## config.mk

```make
export PLATFORM = ihp-sg13g2
export DESIGN_NAME = fetch_ctrl_flat
export DESIGN_NICKNAME = d
export VERILOG_FILES = /design/src/rtl/fetch_ctrl_if.sv /design/src/rtl/fetch_ctrl.sv /design/src/flat_wrapper.sv
export SDC_FILE = /design/constraint.sdc
export NUM_CORES = 1
export LEC_CHECK = 0
export ABC_CLOCK_PERIOD_IN_PS = 1800
export BUFFER_PORTS_ARGS = -buffer_cell sg13g2_buf_2
export CORE_MARGIN = 25
export CORE_UTILIZATION = 53
export DETAILED_ROUTE_END_ITERATION = 8
export PLACE_DENSITY = 0.83
export SYNTH_ARGS = -nofsm -noshare
export SYNTH_HDL_FRONTEND = slang
export SYNTH_SLANG_ARGS = --single-unit
export TNS_END_PERCENT = 5
```

## constraint.sdc

```tcl
create_clock -name clk -period 1.8 [get_ports clk]
set_input_delay 0.27 -clock clk [delete_from_list [all_inputs] [get_ports clk]]
set_output_delay 0.27 -clock clk [all_outputs]
set_load 0.05 [all_outputs]
```

## src/rtl/fetch_ctrl_if.sv

```systemverilog
// Shared types and the fetch-side bus bundle: redirect, icache request/response,
// branch-predictor lookup and instruction-buffer write port.
package fetch_ctrl_pkg;

    typedef logic [3:0] exception_t;

    // Per-request metadata held until the matching icache response returns
    typedef struct packed {
        logic [31:0] pc;
        logic [1:0]  size;
        logic        taken1;
        logic        taken2;
        logic [31:0] target;
    } fetch_meta_t;

endpackage

interface fetch_ctrl_if;
    import fetch_ctrl_pkg::*;

    logic        flush;
    logic [31:0] flush_target;

    logic        req_valid;
    logic [31:0] req_pc;
    logic        req_ready;

    logic        bp_taken1;
    logic        bp_taken2;
    logic [31:0] bp_target;

    logic        resp_valid;
    logic [31:0] resp_inst1;
    logic [31:0] resp_inst2;
    logic        resp_have_exception;
    exception_t  resp_exception_type;

    logic [1:0]  ibuf_input_size;
    logic [31:0] ibuf_pc1;
    logic [31:0] ibuf_inst1;
    logic        ibuf_pred_taken1;
    logic [31:0] ibuf_pred_target1;
    logic        ibuf_have_exception1;
    exception_t  ibuf_exception_type1;
    logic [31:0] ibuf_pc2;
    logic [31:0] ibuf_inst2;
    logic        ibuf_pred_taken2;
    logic [31:0] ibuf_pred_target2;

    logic [1:0]  consume_inst;

    modport master (
        input  flush, flush_target,
        output req_valid, req_pc,
        input  req_ready,
        input  bp_taken1, bp_taken2, bp_target,
        input  resp_valid, resp_inst1, resp_inst2, resp_have_exception, resp_exception_type,
        output ibuf_input_size,
        output ibuf_pc1, ibuf_inst1, ibuf_pred_taken1, ibuf_pred_target1,
        output ibuf_have_exception1, ibuf_exception_type1,
        output ibuf_pc2, ibuf_inst2, ibuf_pred_taken2, ibuf_pred_target2,
        input  consume_inst
    );

    modport slave (
        output flush, flush_target,
        input  req_valid, req_pc,
        output req_ready,
        output bp_taken1, bp_taken2, bp_target,
        output resp_valid, resp_inst1, resp_inst2, resp_have_exception, resp_exception_type,
        input  ibuf_input_size,
        input  ibuf_pc1, ibuf_inst1, ibuf_pred_taken1, ibuf_pred_target1,
        input  ibuf_have_exception1, ibuf_exception_type1,
        input  ibuf_pc2, ibuf_inst2, ibuf_pred_taken2, ibuf_pred_target2,
        output consume_inst
    );

endinterface

```

## src/rtl/fetch_ctrl.sv

```systemverilog
// Fetch sequencer: credit-throttled 2-wide icache requests, in-order response
// pairing with request metadata, and flush handling with stale-response drop.
module fetch_ctrl
    import fetch_ctrl_pkg::*;
#(
    parameter logic [31:0] RESET_PC        = 32'h1c000000,
    parameter int unsigned IBUF_DEPTH      = 8,
    parameter int unsigned MAX_OUTSTANDING = 2
) (
    input  logic         clk,
    input  logic         reset,
    fetch_ctrl_if.master bus
);

    localparam int unsigned OCC_W = $clog2(IBUF_DEPTH + 1);
    localparam int unsigned OUT_W = $clog2(MAX_OUTSTANDING + 1);
    localparam int unsigned PTR_W = (MAX_OUTSTANDING > 1) ? $clog2(MAX_OUTSTANDING) : 1;
    localparam int unsigned SUM_W = OCC_W + 1;

    logic [31:0]      fetch_pc_q, fetch_pc_d;
    logic [OCC_W-1:0] occ_q, occ_d;
    logic [OCC_W-1:0] res_q, res_d;
    logic [OUT_W-1:0] out_q, out_d;
    logic [OUT_W-1:0] stale_q, stale_d;
    logic [PTR_W-1:0] rd_ptr_q, rd_ptr_d;
    logic [PTR_W-1:0] wr_ptr_q, wr_ptr_d;
    fetch_meta_t      meta_q [MAX_OUTSTANDING];

    logic [1:0]       req_size_c;
    logic [SUM_W-1:0] fill_c;
    logic             room_c;
    logic             req_valid_c;
    logic             accept_c;
    logic [31:0]      next_pc_c;
    fetch_meta_t      push_c;
    fetch_meta_t      head_c;
    logic             resp_write_c;
    logic [1:0]       write_size_c;

    function automatic logic [PTR_W-1:0] ptr_inc(input logic [PTR_W-1:0] p);
        return (p == PTR_W'(MAX_OUTSTANDING - 1)) ? '0 : p + PTR_W'(1);
    endfunction

    // Request generation: size, credit check and predicted next PC
    always_comb begin
        req_size_c = fetch_pc_q[2] ? 2'd1 : 2'd2;
        if (bus.bp_taken1) begin
            req_size_c = 2'd1;
        end

        // Always reserve two slots so a later size change never overflows the buffer
        fill_c      = SUM_W'(occ_q) + SUM_W'(res_q) + SUM_W'(2);
        room_c      = (fill_c <= SUM_W'(IBUF_DEPTH));
        req_valid_c = !reset && !bus.flush && (out_q < OUT_W'(MAX_OUTSTANDING)) && room_c;
        accept_c    = req_valid_c && bus.req_ready;

        if (bus.bp_taken1) begin
            next_pc_c = bus.bp_target;
        end else if (bus.bp_taken2 && (req_size_c == 2'd2)) begin
            next_pc_c = bus.bp_target;
        end else begin
            next_pc_c = {fetch_pc_q[31:3] + 29'd1, 3'b000};
        end

        push_c.pc     = fetch_pc_q;
        push_c.size   = req_size_c;
        push_c.taken1 = bus.bp_taken1;
        push_c.taken2 = bus.bp_taken2 && (req_size_c == 2'd2);
        push_c.target = bus.bp_target;
    end

    // Response pairing: only non-stale responses outside flush/reset reach the buffer
    always_comb begin
        head_c       = meta_q[rd_ptr_q];
        resp_write_c = bus.resp_valid && !reset && !bus.flush && (stale_q == '0);
        write_size_c = resp_write_c ? head_c.size : 2'd0;
    end

    assign bus.req_valid            = req_valid_c;
    assign bus.req_pc               = fetch_pc_q;
    assign bus.ibuf_input_size      = write_size_c;
    assign bus.ibuf_pc1             = head_c.pc;
    assign bus.ibuf_pc2             = head_c.pc + 32'd4;
    assign bus.ibuf_inst1           = bus.resp_inst1;
    assign bus.ibuf_inst2           = bus.resp_inst2;
    assign bus.ibuf_pred_taken1     = head_c.taken1;
    assign bus.ibuf_pred_taken2     = head_c.taken2;
    assign bus.ibuf_pred_target1    = head_c.target;
    assign bus.ibuf_pred_target2    = head_c.target;
    assign bus.ibuf_have_exception1 = bus.resp_have_exception;
    assign bus.ibuf_exception_type1 = bus.resp_exception_type;

    // Next-state: reset, then flush, then normal request/response accounting
    always_comb begin
        fetch_pc_d = fetch_pc_q;
        occ_d      = occ_q;
        res_d      = res_q;
        out_d      = out_q;
        stale_d    = stale_q;
        rd_ptr_d   = rd_ptr_q;
        wr_ptr_d   = wr_ptr_q;

        if (reset) begin
            fetch_pc_d = RESET_PC;
            occ_d      = '0;
            res_d      = '0;
            out_d      = '0;
            stale_d    = '0;
            rd_ptr_d   = '0;
            wr_ptr_d   = '0;
        end else if (bus.flush) begin
            // Everything still in flight becomes stale; a response this cycle is discarded
            fetch_pc_d = bus.flush_target;
            occ_d      = '0;
            res_d      = '0;
            out_d      = out_q - OUT_W'(bus.resp_valid);
            stale_d    = out_q - OUT_W'(bus.resp_valid);
            rd_ptr_d   = '0;
            wr_ptr_d   = '0;
        end else begin
            if (accept_c) begin
                fetch_pc_d = next_pc_c;
                wr_ptr_d   = ptr_inc(wr_ptr_q);
            end
            if (resp_write_c) begin
                rd_ptr_d = ptr_inc(rd_ptr_q);
            end
            if (bus.resp_valid && (stale_q != '0)) begin
                stale_d = stale_q - OUT_W'(1);
            end
            out_d = out_q + OUT_W'(accept_c) - OUT_W'(bus.resp_valid);
            res_d = res_q + (accept_c ? OCC_W'(2) : OCC_W'(0))
                          - (resp_write_c ? OCC_W'(2) : OCC_W'(0));
            occ_d = occ_q + OCC_W'(write_size_c) - OCC_W'(bus.consume_inst);
        end
    end

    always_ff @(posedge clk) begin
        fetch_pc_q <= fetch_pc_d;
        occ_q      <= occ_d;
        res_q      <= res_d;
        out_q      <= out_d;
        stale_q    <= stale_d;
        rd_ptr_q   <= rd_ptr_d;
        wr_ptr_q   <= wr_ptr_d;
        if (accept_c) begin
            meta_q[wr_ptr_q] <= push_c;
        end
    end

endmodule

```

## src/flat_wrapper.sv

```systemverilog
// flat-port wrapper written by rule: the top's interface ports become plain ports
module fetch_ctrl_flat import fetch_ctrl_pkg::*;
#(
    parameter logic [31:0] RESET_PC        = 32'h1c000000,
    parameter int unsigned IBUF_DEPTH      = 8,
    parameter int unsigned MAX_OUTSTANDING = 2
)
  (clk, reset, bus_flush, bus_flush_target, bus_req_valid, bus_req_pc, bus_req_ready, bus_bp_taken1, bus_bp_taken2, bus_bp_target, bus_resp_valid, bus_resp_inst1, bus_resp_inst2, bus_resp_have_exception, bus_resp_exception_type, bus_ibuf_input_size, bus_ibuf_pc1, bus_ibuf_inst1, bus_ibuf_pred_taken1, bus_ibuf_pred_target1, bus_ibuf_have_exception1, bus_ibuf_exception_type1, bus_ibuf_pc2, bus_ibuf_inst2, bus_ibuf_pred_taken2, bus_ibuf_pred_target2, bus_consume_inst);
  fetch_ctrl_if bus_i ();
  input  logic clk;
  input  logic reset;
  input wire logic [$bits(bus_i.flush)-1:0] bus_flush;
  input wire logic [$bits(bus_i.flush_target)-1:0] bus_flush_target;
  output wire logic [$bits(bus_i.req_valid)-1:0] bus_req_valid;
  output wire logic [$bits(bus_i.req_pc)-1:0] bus_req_pc;
  input wire logic [$bits(bus_i.req_ready)-1:0] bus_req_ready;
  input wire logic [$bits(bus_i.bp_taken1)-1:0] bus_bp_taken1;
  input wire logic [$bits(bus_i.bp_taken2)-1:0] bus_bp_taken2;
  input wire logic [$bits(bus_i.bp_target)-1:0] bus_bp_target;
  input wire logic [$bits(bus_i.resp_valid)-1:0] bus_resp_valid;
  input wire logic [$bits(bus_i.resp_inst1)-1:0] bus_resp_inst1;
  input wire logic [$bits(bus_i.resp_inst2)-1:0] bus_resp_inst2;
  input wire logic [$bits(bus_i.resp_have_exception)-1:0] bus_resp_have_exception;
  input wire logic [$bits(bus_i.resp_exception_type)-1:0] bus_resp_exception_type;
  output wire logic [$bits(bus_i.ibuf_input_size)-1:0] bus_ibuf_input_size;
  output wire logic [$bits(bus_i.ibuf_pc1)-1:0] bus_ibuf_pc1;
  output wire logic [$bits(bus_i.ibuf_inst1)-1:0] bus_ibuf_inst1;
  output wire logic [$bits(bus_i.ibuf_pred_taken1)-1:0] bus_ibuf_pred_taken1;
  output wire logic [$bits(bus_i.ibuf_pred_target1)-1:0] bus_ibuf_pred_target1;
  output wire logic [$bits(bus_i.ibuf_have_exception1)-1:0] bus_ibuf_have_exception1;
  output wire logic [$bits(bus_i.ibuf_exception_type1)-1:0] bus_ibuf_exception_type1;
  output wire logic [$bits(bus_i.ibuf_pc2)-1:0] bus_ibuf_pc2;
  output wire logic [$bits(bus_i.ibuf_inst2)-1:0] bus_ibuf_inst2;
  output wire logic [$bits(bus_i.ibuf_pred_taken2)-1:0] bus_ibuf_pred_taken2;
  output wire logic [$bits(bus_i.ibuf_pred_target2)-1:0] bus_ibuf_pred_target2;
  input wire logic [$bits(bus_i.consume_inst)-1:0] bus_consume_inst;
  assign bus_i.flush = bus_flush;
  assign bus_i.flush_target = bus_flush_target;
  assign bus_req_valid = bus_i.req_valid;
  assign bus_req_pc = bus_i.req_pc;
  assign bus_i.req_ready = bus_req_ready;
  assign bus_i.bp_taken1 = bus_bp_taken1;
  assign bus_i.bp_taken2 = bus_bp_taken2;
  assign bus_i.bp_target = bus_bp_target;
  assign bus_i.resp_valid = bus_resp_valid;
  assign bus_i.resp_inst1 = bus_resp_inst1;
  assign bus_i.resp_inst2 = bus_resp_inst2;
  assign bus_i.resp_have_exception = bus_resp_have_exception;
  assign bus_i.resp_exception_type = bus_resp_exception_type;
  assign bus_ibuf_input_size = bus_i.ibuf_input_size;
  assign bus_ibuf_pc1 = bus_i.ibuf_pc1;
  assign bus_ibuf_inst1 = bus_i.ibuf_inst1;
  assign bus_ibuf_pred_taken1 = bus_i.ibuf_pred_taken1;
  assign bus_ibuf_pred_target1 = bus_i.ibuf_pred_target1;
  assign bus_ibuf_have_exception1 = bus_i.ibuf_have_exception1;
  assign bus_ibuf_exception_type1 = bus_i.ibuf_exception_type1;
  assign bus_ibuf_pc2 = bus_i.ibuf_pc2;
  assign bus_ibuf_inst2 = bus_i.ibuf_inst2;
  assign bus_ibuf_pred_taken2 = bus_i.ibuf_pred_taken2;
  assign bus_ibuf_pred_target2 = bus_i.ibuf_pred_target2;
  assign bus_i.consume_inst = bus_consume_inst;
  fetch_ctrl #(.RESET_PC(RESET_PC), .IBUF_DEPTH(IBUF_DEPTH), .MAX_OUTSTANDING(MAX_OUTSTANDING)) u_core (.clk(clk), .reset(reset), .bus(bus_i));
endmodule
```

==> results of run 1 <==
## power breakdown
part           switching [mW]  internal, mW
Combinational            2.54          1.50
Sequential              0.308          6.32
Clock                    1.29          2.65
Total                    4.13          10.5
## Yosys cell counts (all sizes together), types with 4 or more instances
library cell	n
a21o	20
o21ai	39
or3	4
mux2	201
and3	11
xnor2	27
and4	4
nor2b	7
or2	5
nand2b	12
dfrbpq	182
a21oi	47
nor3	24
nand3	32
a22oi	22
and2	12
xor2	18
nor2	51
nand4	16
a221oi	12
nand2	57
inv	17
nand3b	4
buf	215
nor4	9
## critical path, delay by kind of cell (launching register included)
| kind | cells | cell delay (ns) |
|---|---|---|
| xor gates and xnor gates | 1 | 0.12 |
| DFF | 1 | 0.22 |
| buffers and inverters | 6 | 0.59 |
| muxes | 1 | 0.15 |
| and+or+nand+nor | 3 | 0.37 |
## placed cells by master (no fill, tap or decap), types with 6 or more instances in the layout
| cell | instances |
|---|---|
| sg13g2_dfrbpq_1 | 181 |
| sg13g2_buf_2 | 230 |
| sg13g2_nand3_1 | 32 |
| sg13g2_xnor2_1 | 27 |
| sg13g2_nor3_1 | 20 |
| sg13g2_o21ai_1 | 39 |
| sg13g2_buf_8 | 63 |
| sg13g2_nand4_1 | 16 |
| sg13g2_inv_1 | 27 |
| sg13g2_xor2_1 | 18 |
| sg13g2_a22oi_1 | 22 |
| sg13g2_mux2_1 | 197 |
| sg13g2_buf_4 | 16 |
| sg13g2_a21o_1 | 20 |
| sg13g2_a21oi_1 | 43 |
| sg13g2_buf_16 | 17 |
| sg13g2_a221oi_1 | 12 |
| sg13g2_buf_1 | 82 |
| sg13g2_nor4_1 | 6 |
| sg13g2_and2_1 | 12 |
| sg13g2_nand2b_1 | 11 |
| sg13g2_tiehi | 182 |
| sg13g2_nand2_1 | 56 |
| sg13g2_nor2_1 | 47 |
| sg13g2_and3_1 | 11 |
## state kept, by name (all words and copies together) (netlist names), named ones only
signal / cells
u_core.rd_ptr_q: 1
u_core.occ_q: 4
u_core.stale_q: 2
u_core.out_q: 2
u_core.wr_ptr_q: 1
u_core.meta_q: 136
u_core.bus.req_pc: 32
u_core.res_q: 3
## layer usage
layer	wire (um)	GRT usage [%]	part of all wire, %	vias to the layer above
Metal5	33	0.0120	0.075	-
Metal4	1570	0.293	3.6	9
Metal3	20700	16.9	47	249
Metal2	21600	22.9	49	3872
Metal1	-	-	-	4240
## stage by stage
stage	hold slack, ns	std cells	setup TNS (ns)	utilization, %	worst slack, ns
floorplan	0.262	1231	-3.41	-	-0.149
global placement	0.275	1358	0	61.6	0.0489
detailed placement	0.279	1359	-0.255	61.6	-0.0400
CTS	0.0478	1428	-7.72	67.0	-0.342
global route	0.0604	1434	-13.01	68.0	-0.447
finish	0.0800	1434	-6.10	68.0	-0.305
## layout make-up
type                            count  share of cell area, %
Clock buffer                       49                   6.37
Sequential cell                   182                   37.7
Tie cell                          182                   5.59
Inverter                           17                  0.392
Timing Repair Buffer              359                   15.5
Clock inverter                     10                  0.230
Multi-Input combinational cell    635                   34.2
## kinds of logic (layout without fill, tap and decap cells)
family	count (synthesis)	in the layout
AOI/OAI and AO/OA	140	140
DFF	182	182
buffers and inverters	232	435
muxes	201	201
other	1	182
and+or+nand+nor	249	249
xor gates and xnor gates	45	45
## worst paths after layout
kind	start	to	slack, ns	cells after the start
worst max-delay path	register	bus_ibuf_pc2[31]	-0.30	11
worst min-delay path	bus_flush_target[9]	u_core.bus.req_pc[9]	0.08	3
worst max register to register	register	u_core.occ_q[3]	0.16	8
worst min register to register	u_core.meta_q[0][32]	u_core.meta_q[0][32]	0.29	2
## repair_timing
item	4_1_cts	5_1_grt
setup buffers	10	6
setup endpoints to repair	86	97
resized for setup	48	40
pin swaps	7	11
hold buffers	0	0
==> results.txt, run 1 <==
The synthesized design devotes to its leading area cell type 47.3% of total area. For this design the ratio of total power to cell area is 618 mW/mm^2. The worst clock skew on the final layout came out at 0.00479 ns. The upper clock frequency limit is 475 MHz. Multiplexer cells account for 19.4% of the synthesized area. TritonCTS built the clock tree.

Sequential elements use 47.3% of the synthesized area. The final reports fail on max-fanout violations, negative setup slack. The run gives 1568 as the number of nets in the layout. Once the floorplan was initialized, standard cells occupied 54.2% of the core. The relative slew slack came out at 83.6%. Final hold violation count: 0. The reported max-cap violation count is 0. 0 antenna diodes ended up in the layout.

Counting every sink on the clock net gives 182. Across every metal layer, demand over resource in global routing totals 9.88%. The area of the mapped netlist was 0.0188 sq mm. In the synthesized netlist the dominant register cell turns out to be sg13g2_dfrbpq_1. The die covers 0.0569 sq mm.

The number of buffers created by CTS was 49. The cell type contributing the most total cell area after synthesis is sg13g2_dfrbpq_1. The vertical die dimension came out at 239 um. For the worst IR drop on VDD, the log shows 7.01 mV. The analysis attributes to cell leakage a power of 879 nW.

The count of cell types in the netlist is 36, and the highest net fanout along the worst path is 8. Once placement finished, the instance area stood at 0.0214 sq mm. In this run the remaining antenna-violating nets after routing total 0. In the synthesized netlist, the number of instances is 1050. After filler insertion, the fill cell instance count of the layout stands at 1590. The worst path uses 117% of the clock period. Summing the areas of all xor and xnor instances in the mapped netlist gives 3.47% of the synthesized area. In this run the number of H-tree levels came out at 5.

The final worst slack was -0.305 ns; the detailed-router iteration count before antenna repair was 5. Across the whole layout, storage elements account for 0.00892 sq mm. DRC violation total after the first TritonRoute iteration: 522. The run gives 34800 um as the HPWL after detailed placement.

The initial antenna violation count came out at 0. The number of global-route vias before repair is 8839, and the per-instance average area after synthesis is 17.9 sq um. The total routed wirelength is 43900 um, and the worst-skew pair later-pin latency is 0.37 ns.

Setup repair after global routing could not meet its margin everywhere. The tightest min-delay check is of the primary input to register type. In the post-synthesis netlist, the biggest area contributors are sg13g2_dfrbpq_1 (47%), sg13g2_mux2_1 (19%), sg13g2_buf_1 (7.0%), sg13g2_a21oi_1 (2.3%), sg13g2_nand2_1 (2.2%). The initialized floorplan defines 49 standard-cell rows. Compared with the post-synthesis result, the final layout area differs by 25.4%. The slowest stage of the critical path belongs to the cell sg13g2_dfrbpq_2.

Across the placement rows, the number of tap cells is 0. In this run the tool buffered the top-level ports with 237 buffer cells. The tools report the total congestion overflow after global routing as 0. The number of max-fanout violations in the final report was 1; the final non-filler cell area was 0.0236 sq mm. For the data arrival time of the worst path, the log shows 1.83 ns. The final count of negative-setup-slack endpoints was 54; the simple-gate portion of the synthesized area was 11.9%.

Number of pins with negative max-slew slack in the final report: 0. CTS placed an instance of sg13g2_buf_8 at the clock tree root. The global-route wire length before repair is 64700 um, and the remaining design rule violation count is 0.

On the worst path, the slowest cell contributes a delay of 0.22 ns. The die is 239 um wide. The largest family of logic cells by synthesized area was multiplexers. The mean number of vias per cell was 5.84; the area used by multi-input combinational logic was 0.00807 sq mm.

Entering global routing, the biggest net connects 17 pins. For the pin with the worst max-slew slack, the measured transition is 0.412 ns. The flow ran to the end, but the final reports show violations. The clock transition at the registers of the reported paths was 0.03 ns. The worst path in the final design needs a cycle of 2.10 ns, including I/O delays and setup.

The fraction of final layout cells with drive strength greater than 1 works out to 24.4%. Data on the critical path is required at its endpoint by 1.53 ns. After detailed routing, the average wire length per cell comes to 30.6 um. For the number of warnings issued by yosys, the log shows 1.

Counting along the longest clock path gives a buffer depth of 3. The tools report the startpoint kind of the worst setup timing path as a register. Walking the worst path, the cells encountered are buf_8 > buf_16 > buf_8 > buf_8 > mux2_1 > nand4_1 > nor4_2 > buf_2 > nand2_2 > xnor2_1 > buf_8. Counting flops and latches in the post-synthesis netlist gives 182.

The critical path class is register to output pin. The cell that appears most often on the critical path is sg13g2_buf_8. The share of the synthesized area in compound gates (AO/OA/AOI/OAI) is 7.68%, and the power after layout is 14.6 mW. In this run the standard cell core region covers 0.0348 sq mm. Across all layers, the routed design uses 8370 vias. The type of destination of the critical path is an output pin. The congestion estimate from routability-driven global placement came to 0.571. 376 I/O pins were placed.
Note: power is estimated with default switching activity, not from simulation.
==> inputs of run 2 (changes only) <==
Settings changed: ABC_CLOCK_PERIOD_IN_PS 1800 to 2500, CORE_UTILIZATION 53 to 55, PLACE_DENSITY 0.83 to 0.86.
Clock period 1.8 ns to 2.5 ns, I/O delays scaled along.
==> run 2 against run 1 <==
  * The flow finishes with violations (max-fanout violations)
  * Sequential cell count unchanged
  * Worst setup slack better by 0.45 ns
  * Core utilization rose by 0.066 points
  * Non-clock buffer count down 34
  * Sequential power is 28% lower
  * Register-to-register slack improved by 0.45 ns
  * Routed wire length decreased by 3.1%
  * Design area fell by 3.7%
  * Clock skew is 0.0014 ns higher
  * Critical path type unchanged
  * Highest routed layer is now Metal4
==> results.txt, run 2 (synthesis gave the netlist of run 1 again) <==
Derived from the worst setup path, the maximum achievable clock frequency is 424 MHz. The wire length per cell after detailed routing was 30.4 um (-0.79%); the amount of wire on Metal4 after detailed routing was 1100 um (-30%). The placer congestion estimate is 0.588 (+3.0%), and the setup total negative slack is 0 ns (+6.10 ns). Core outline area: 0.0334 sq mm (-3.8%). The tightest min-delay check is of the primary input to register type.

Post-detailed-placement cell area: 0.0211 sq mm (-1.5%). The worst setup path is launched from a register. The fraction of final layout cells with drive strength greater than 1 was 22.0% (-2.4 points); the count of boundary I/O pins was 376 (unchanged).

The run gives 182 (unchanged) as the number of sinks on the clock net. TritonCTS built the clock tree. The run gives 8198 (-2.1%) as the routed via count. For the worst-skew pair later-pin latency, the log shows 0.37 ns (about the same). The final period demand of the worst path is 2.36 ns. The total congestion overflow after global routing was 0 (unchanged). The initial antenna violation count was 0 (unchanged). The tools report the final count of negative-setup-slack endpoints as 0 (-100%). The tools report the final hold violation count as 0 (unchanged). The worst setup path is captured at an output pin.

The worst clock skew on the final layout is 0.00616 ns (+0.00137 ns), and the data arrival time of the worst path is 1.98 ns (+0.15 ns). The horizontal die dimension came out at 235 um (-1.5%). The logs give 0 (unchanged) for the remaining design rule violation count and 17 (unchanged) for the maximum number of pins on one net before global-route repair. The tools report the number of pins with negative max-slew slack in the final report as 0 (unchanged).

The run finished, with violations left. Clock transition at the registers of the reported paths: 0.03 ns (about the same). The vertical die dimension is 235 um (-1.5%). The root buffer cell is sg13g2_buf_8. The antenna diode count came out at 0 (unchanged). The run gives 1534 (-2.2%) as the number of nets in the layout.

The deepest level of the CTS H-tree was 5 (unchanged). The initial core utilization was 56.3% (+2.1 points). Largest incremental delay on the critical path: 0.21 ns (about the same). The checks that failed: max-fanout violations. HPWL after detailed placement: 34100 um (-1.9%). Signal routing reaches up to Metal4. The number of cell rows was 48 (-2.0%). The tools report the number of well-tap cells placed as 0 (unchanged).

The Metal2 wire length is 21100 um (-2.7%). In the layout the commonest cells are sg13g2_buf_2 (243), sg13g2_mux2_1 (200), sg13g2_tiehi (182), sg13g2_dfrbpq_1 (181), sg13g2_buf_1 (76). The number of buffers on the longest clock path is 3 (unchanged). Of the available clock period, the critical path in the final layout requires 94.4%.

Walking the worst path, the cells encountered are buf_1 > nand2b_2 > o21ai_1 > nand4_1 > buf_2 > buf_1 > nor3_1 > a21oi_1 > nor2_1 > buf_2. The count of buffers inserted at the top-level ports was 237 (unchanged). The area growth from synthesis to layout is 20.8%.

The standby leakage power was 827 nW (-6.0%); the total routed wirelength was 42500 um (-3.1%). For the number of max-fanout violations in the final report, the log shows 1 (unchanged). Register with the highest flop count: u_core.meta_q. The run gives 4 (-1) as the detailed-router iteration count before antenna repair.

The worst setup path is of the register to output pin kind. The run gives 2.12 ns (+0.59 ns) as the worst endpoint required time. The run gives 0 (unchanged) as the reported max-cap violation count. The final non-filler cell area was 0.0228 sq mm (-3.7%); the die area was 0.0553 sq mm (-2.9%). The library cell used most frequently in the layout, excluding fill and tap cells, is sg13g2_buf_2.

Setup repair after global routing could not meet its margin everywhere. The count of hold-fix buffers inserted at cts is 0 (unchanged), and the total global routing track utilization is 9.99% (+0.10 points). The cell area power density is 453 mW/mm^2 (-27%), and the number of flip-flops in the largest register is 136 (unchanged). The power after layout is 10.3 mW (-29%), and the number of global-route vias before repair is 8516 (-3.7%).

The tools report the DRC violation total after the first TritonRoute iteration as 440 (-16%). The startpoint identified for the worst hold timing path is bus_flush_target[5]. The worst IR drop on VDD was 20.7 mV (+200%). The tools report the relative slew slack as 83.2% (-0.40 points).

Mean number of vias per cell: 5.86 (+0.32%). The global-route wire length before repair was 62300 um (-3.7%); the highest net fanout along the worst path was 6 (-2). The worst-path cell with the longest stage delay was sg13g2_dfrbpq_2. The slew at the pin with the worst max-slew slack came out at 0.422 ns (+0.0101 ns). Residual antenna-violating net count after detailed routing: 0 (unchanged).

The logs give 20400 um (-1.5%) for the length of routed Metal3 wiring and 49 (unchanged) for the number of buffers created by CTS.
## run 2: cell count changes in the layout (fill, tap and decap cells not counted), moves of 2 or more
cell | before | now
sg13g2_nor3_2 | 4 | 2
sg13g2_buf_4 | 16 | 5
sg13g2_mux2_1 | 197 | 200
sg13g2_mux2_2 | 4 | 1
sg13g2_nor3_1 | 20 | 22
sg13g2_buf_2 | 230 | 243
sg13g2_buf_8 | 63 | 34
sg13g2_nor2_2 | 4 | 1
sg13g2_nor2_1 | 47 | 50
sg13g2_buf_1 | 82 | 76
sg13g2_a21oi_1 | 43 | 47
sg13g2_a21oi_2 | 4 | 0
## run 2: critical path, delay by kind of cell (launching register included)
family	cells	cell delay [ns]
buffers and inverters	4	0.57
AND/OR/NAND/NOR	4	0.54
AO/OA/AOI/OAI	2	0.28
flip-flops	1	0.21
## run 2: path summary, 6_finish.rpt
| kind | endpoint | slack, ns | cells past startpoint |
|---|---|---|---|
| worst max-delay path | bus_ibuf_pc2[18] | 0.14 | 10 |
| worst min register to register | u_core.meta_q[0][32] | 0.28 | 2 |
| worst max register to register | u_core.occ_q[3] | 0.61 | 7 |
| worst min-delay path | u_core.bus.req_pc[5] | 0.18 | 3 |
## run 2: what timing repair did
item / in CTS / in global routing
pin swaps: 3 / 4
resized for setup: 5 / 5
setup buffers: 4 / 3
setup endpoints to repair: 10 / 37
## run 2: through the flow
| step | hold WS, ns | setup WS (ns) | instances | utilization, % |
|---|---|---|---|---|
| global placement | 0.274 | 0.214 | 1334 | 63.0 |
| CTS | 0.158 | 0.0146 | 1397 | 67.9 |
| global route | 0.157 | -0.0374 | 1400 | 68.0 |
| detailed placement | 0.278 | 0.124 | 1334 | 63.0 |
| floorplan | 0.262 | 0.372 | 1231 | - |
| finish | 0.179 | 0.140 | 1400 | 68.0 |
## run 2: final cells by class
type | count | area, sq um
clock buffer | 49 | 1500
clock inverter | 10 | 54.4
fill | 1533 | 10700
inverter | 17 | 92.5
multi-input combinational | 635 | 8010
sequential | 182 | 8920
tie | 182 | 1320
timing repair buffer | 325 | 2850
## run 2: routing by layer
metal | global-route usage (%) | up-vias
Metal1 | - | 4176
Metal2 | 23.3 | 3819
Metal3 | 17.2 | 203
Metal4 | 0.0555 | 0
Metal5 | 0 | -
## run 2: power breakdown
part / switching, mW / total, mW / internal [mW]
clock: 0.932 / 2.84 / 1.91
sequential: 0.223 / 4.77 / 4.55
combinational: 1.79 / 2.69 / 0.897
total: 2.94 / 10.3 / 7.36
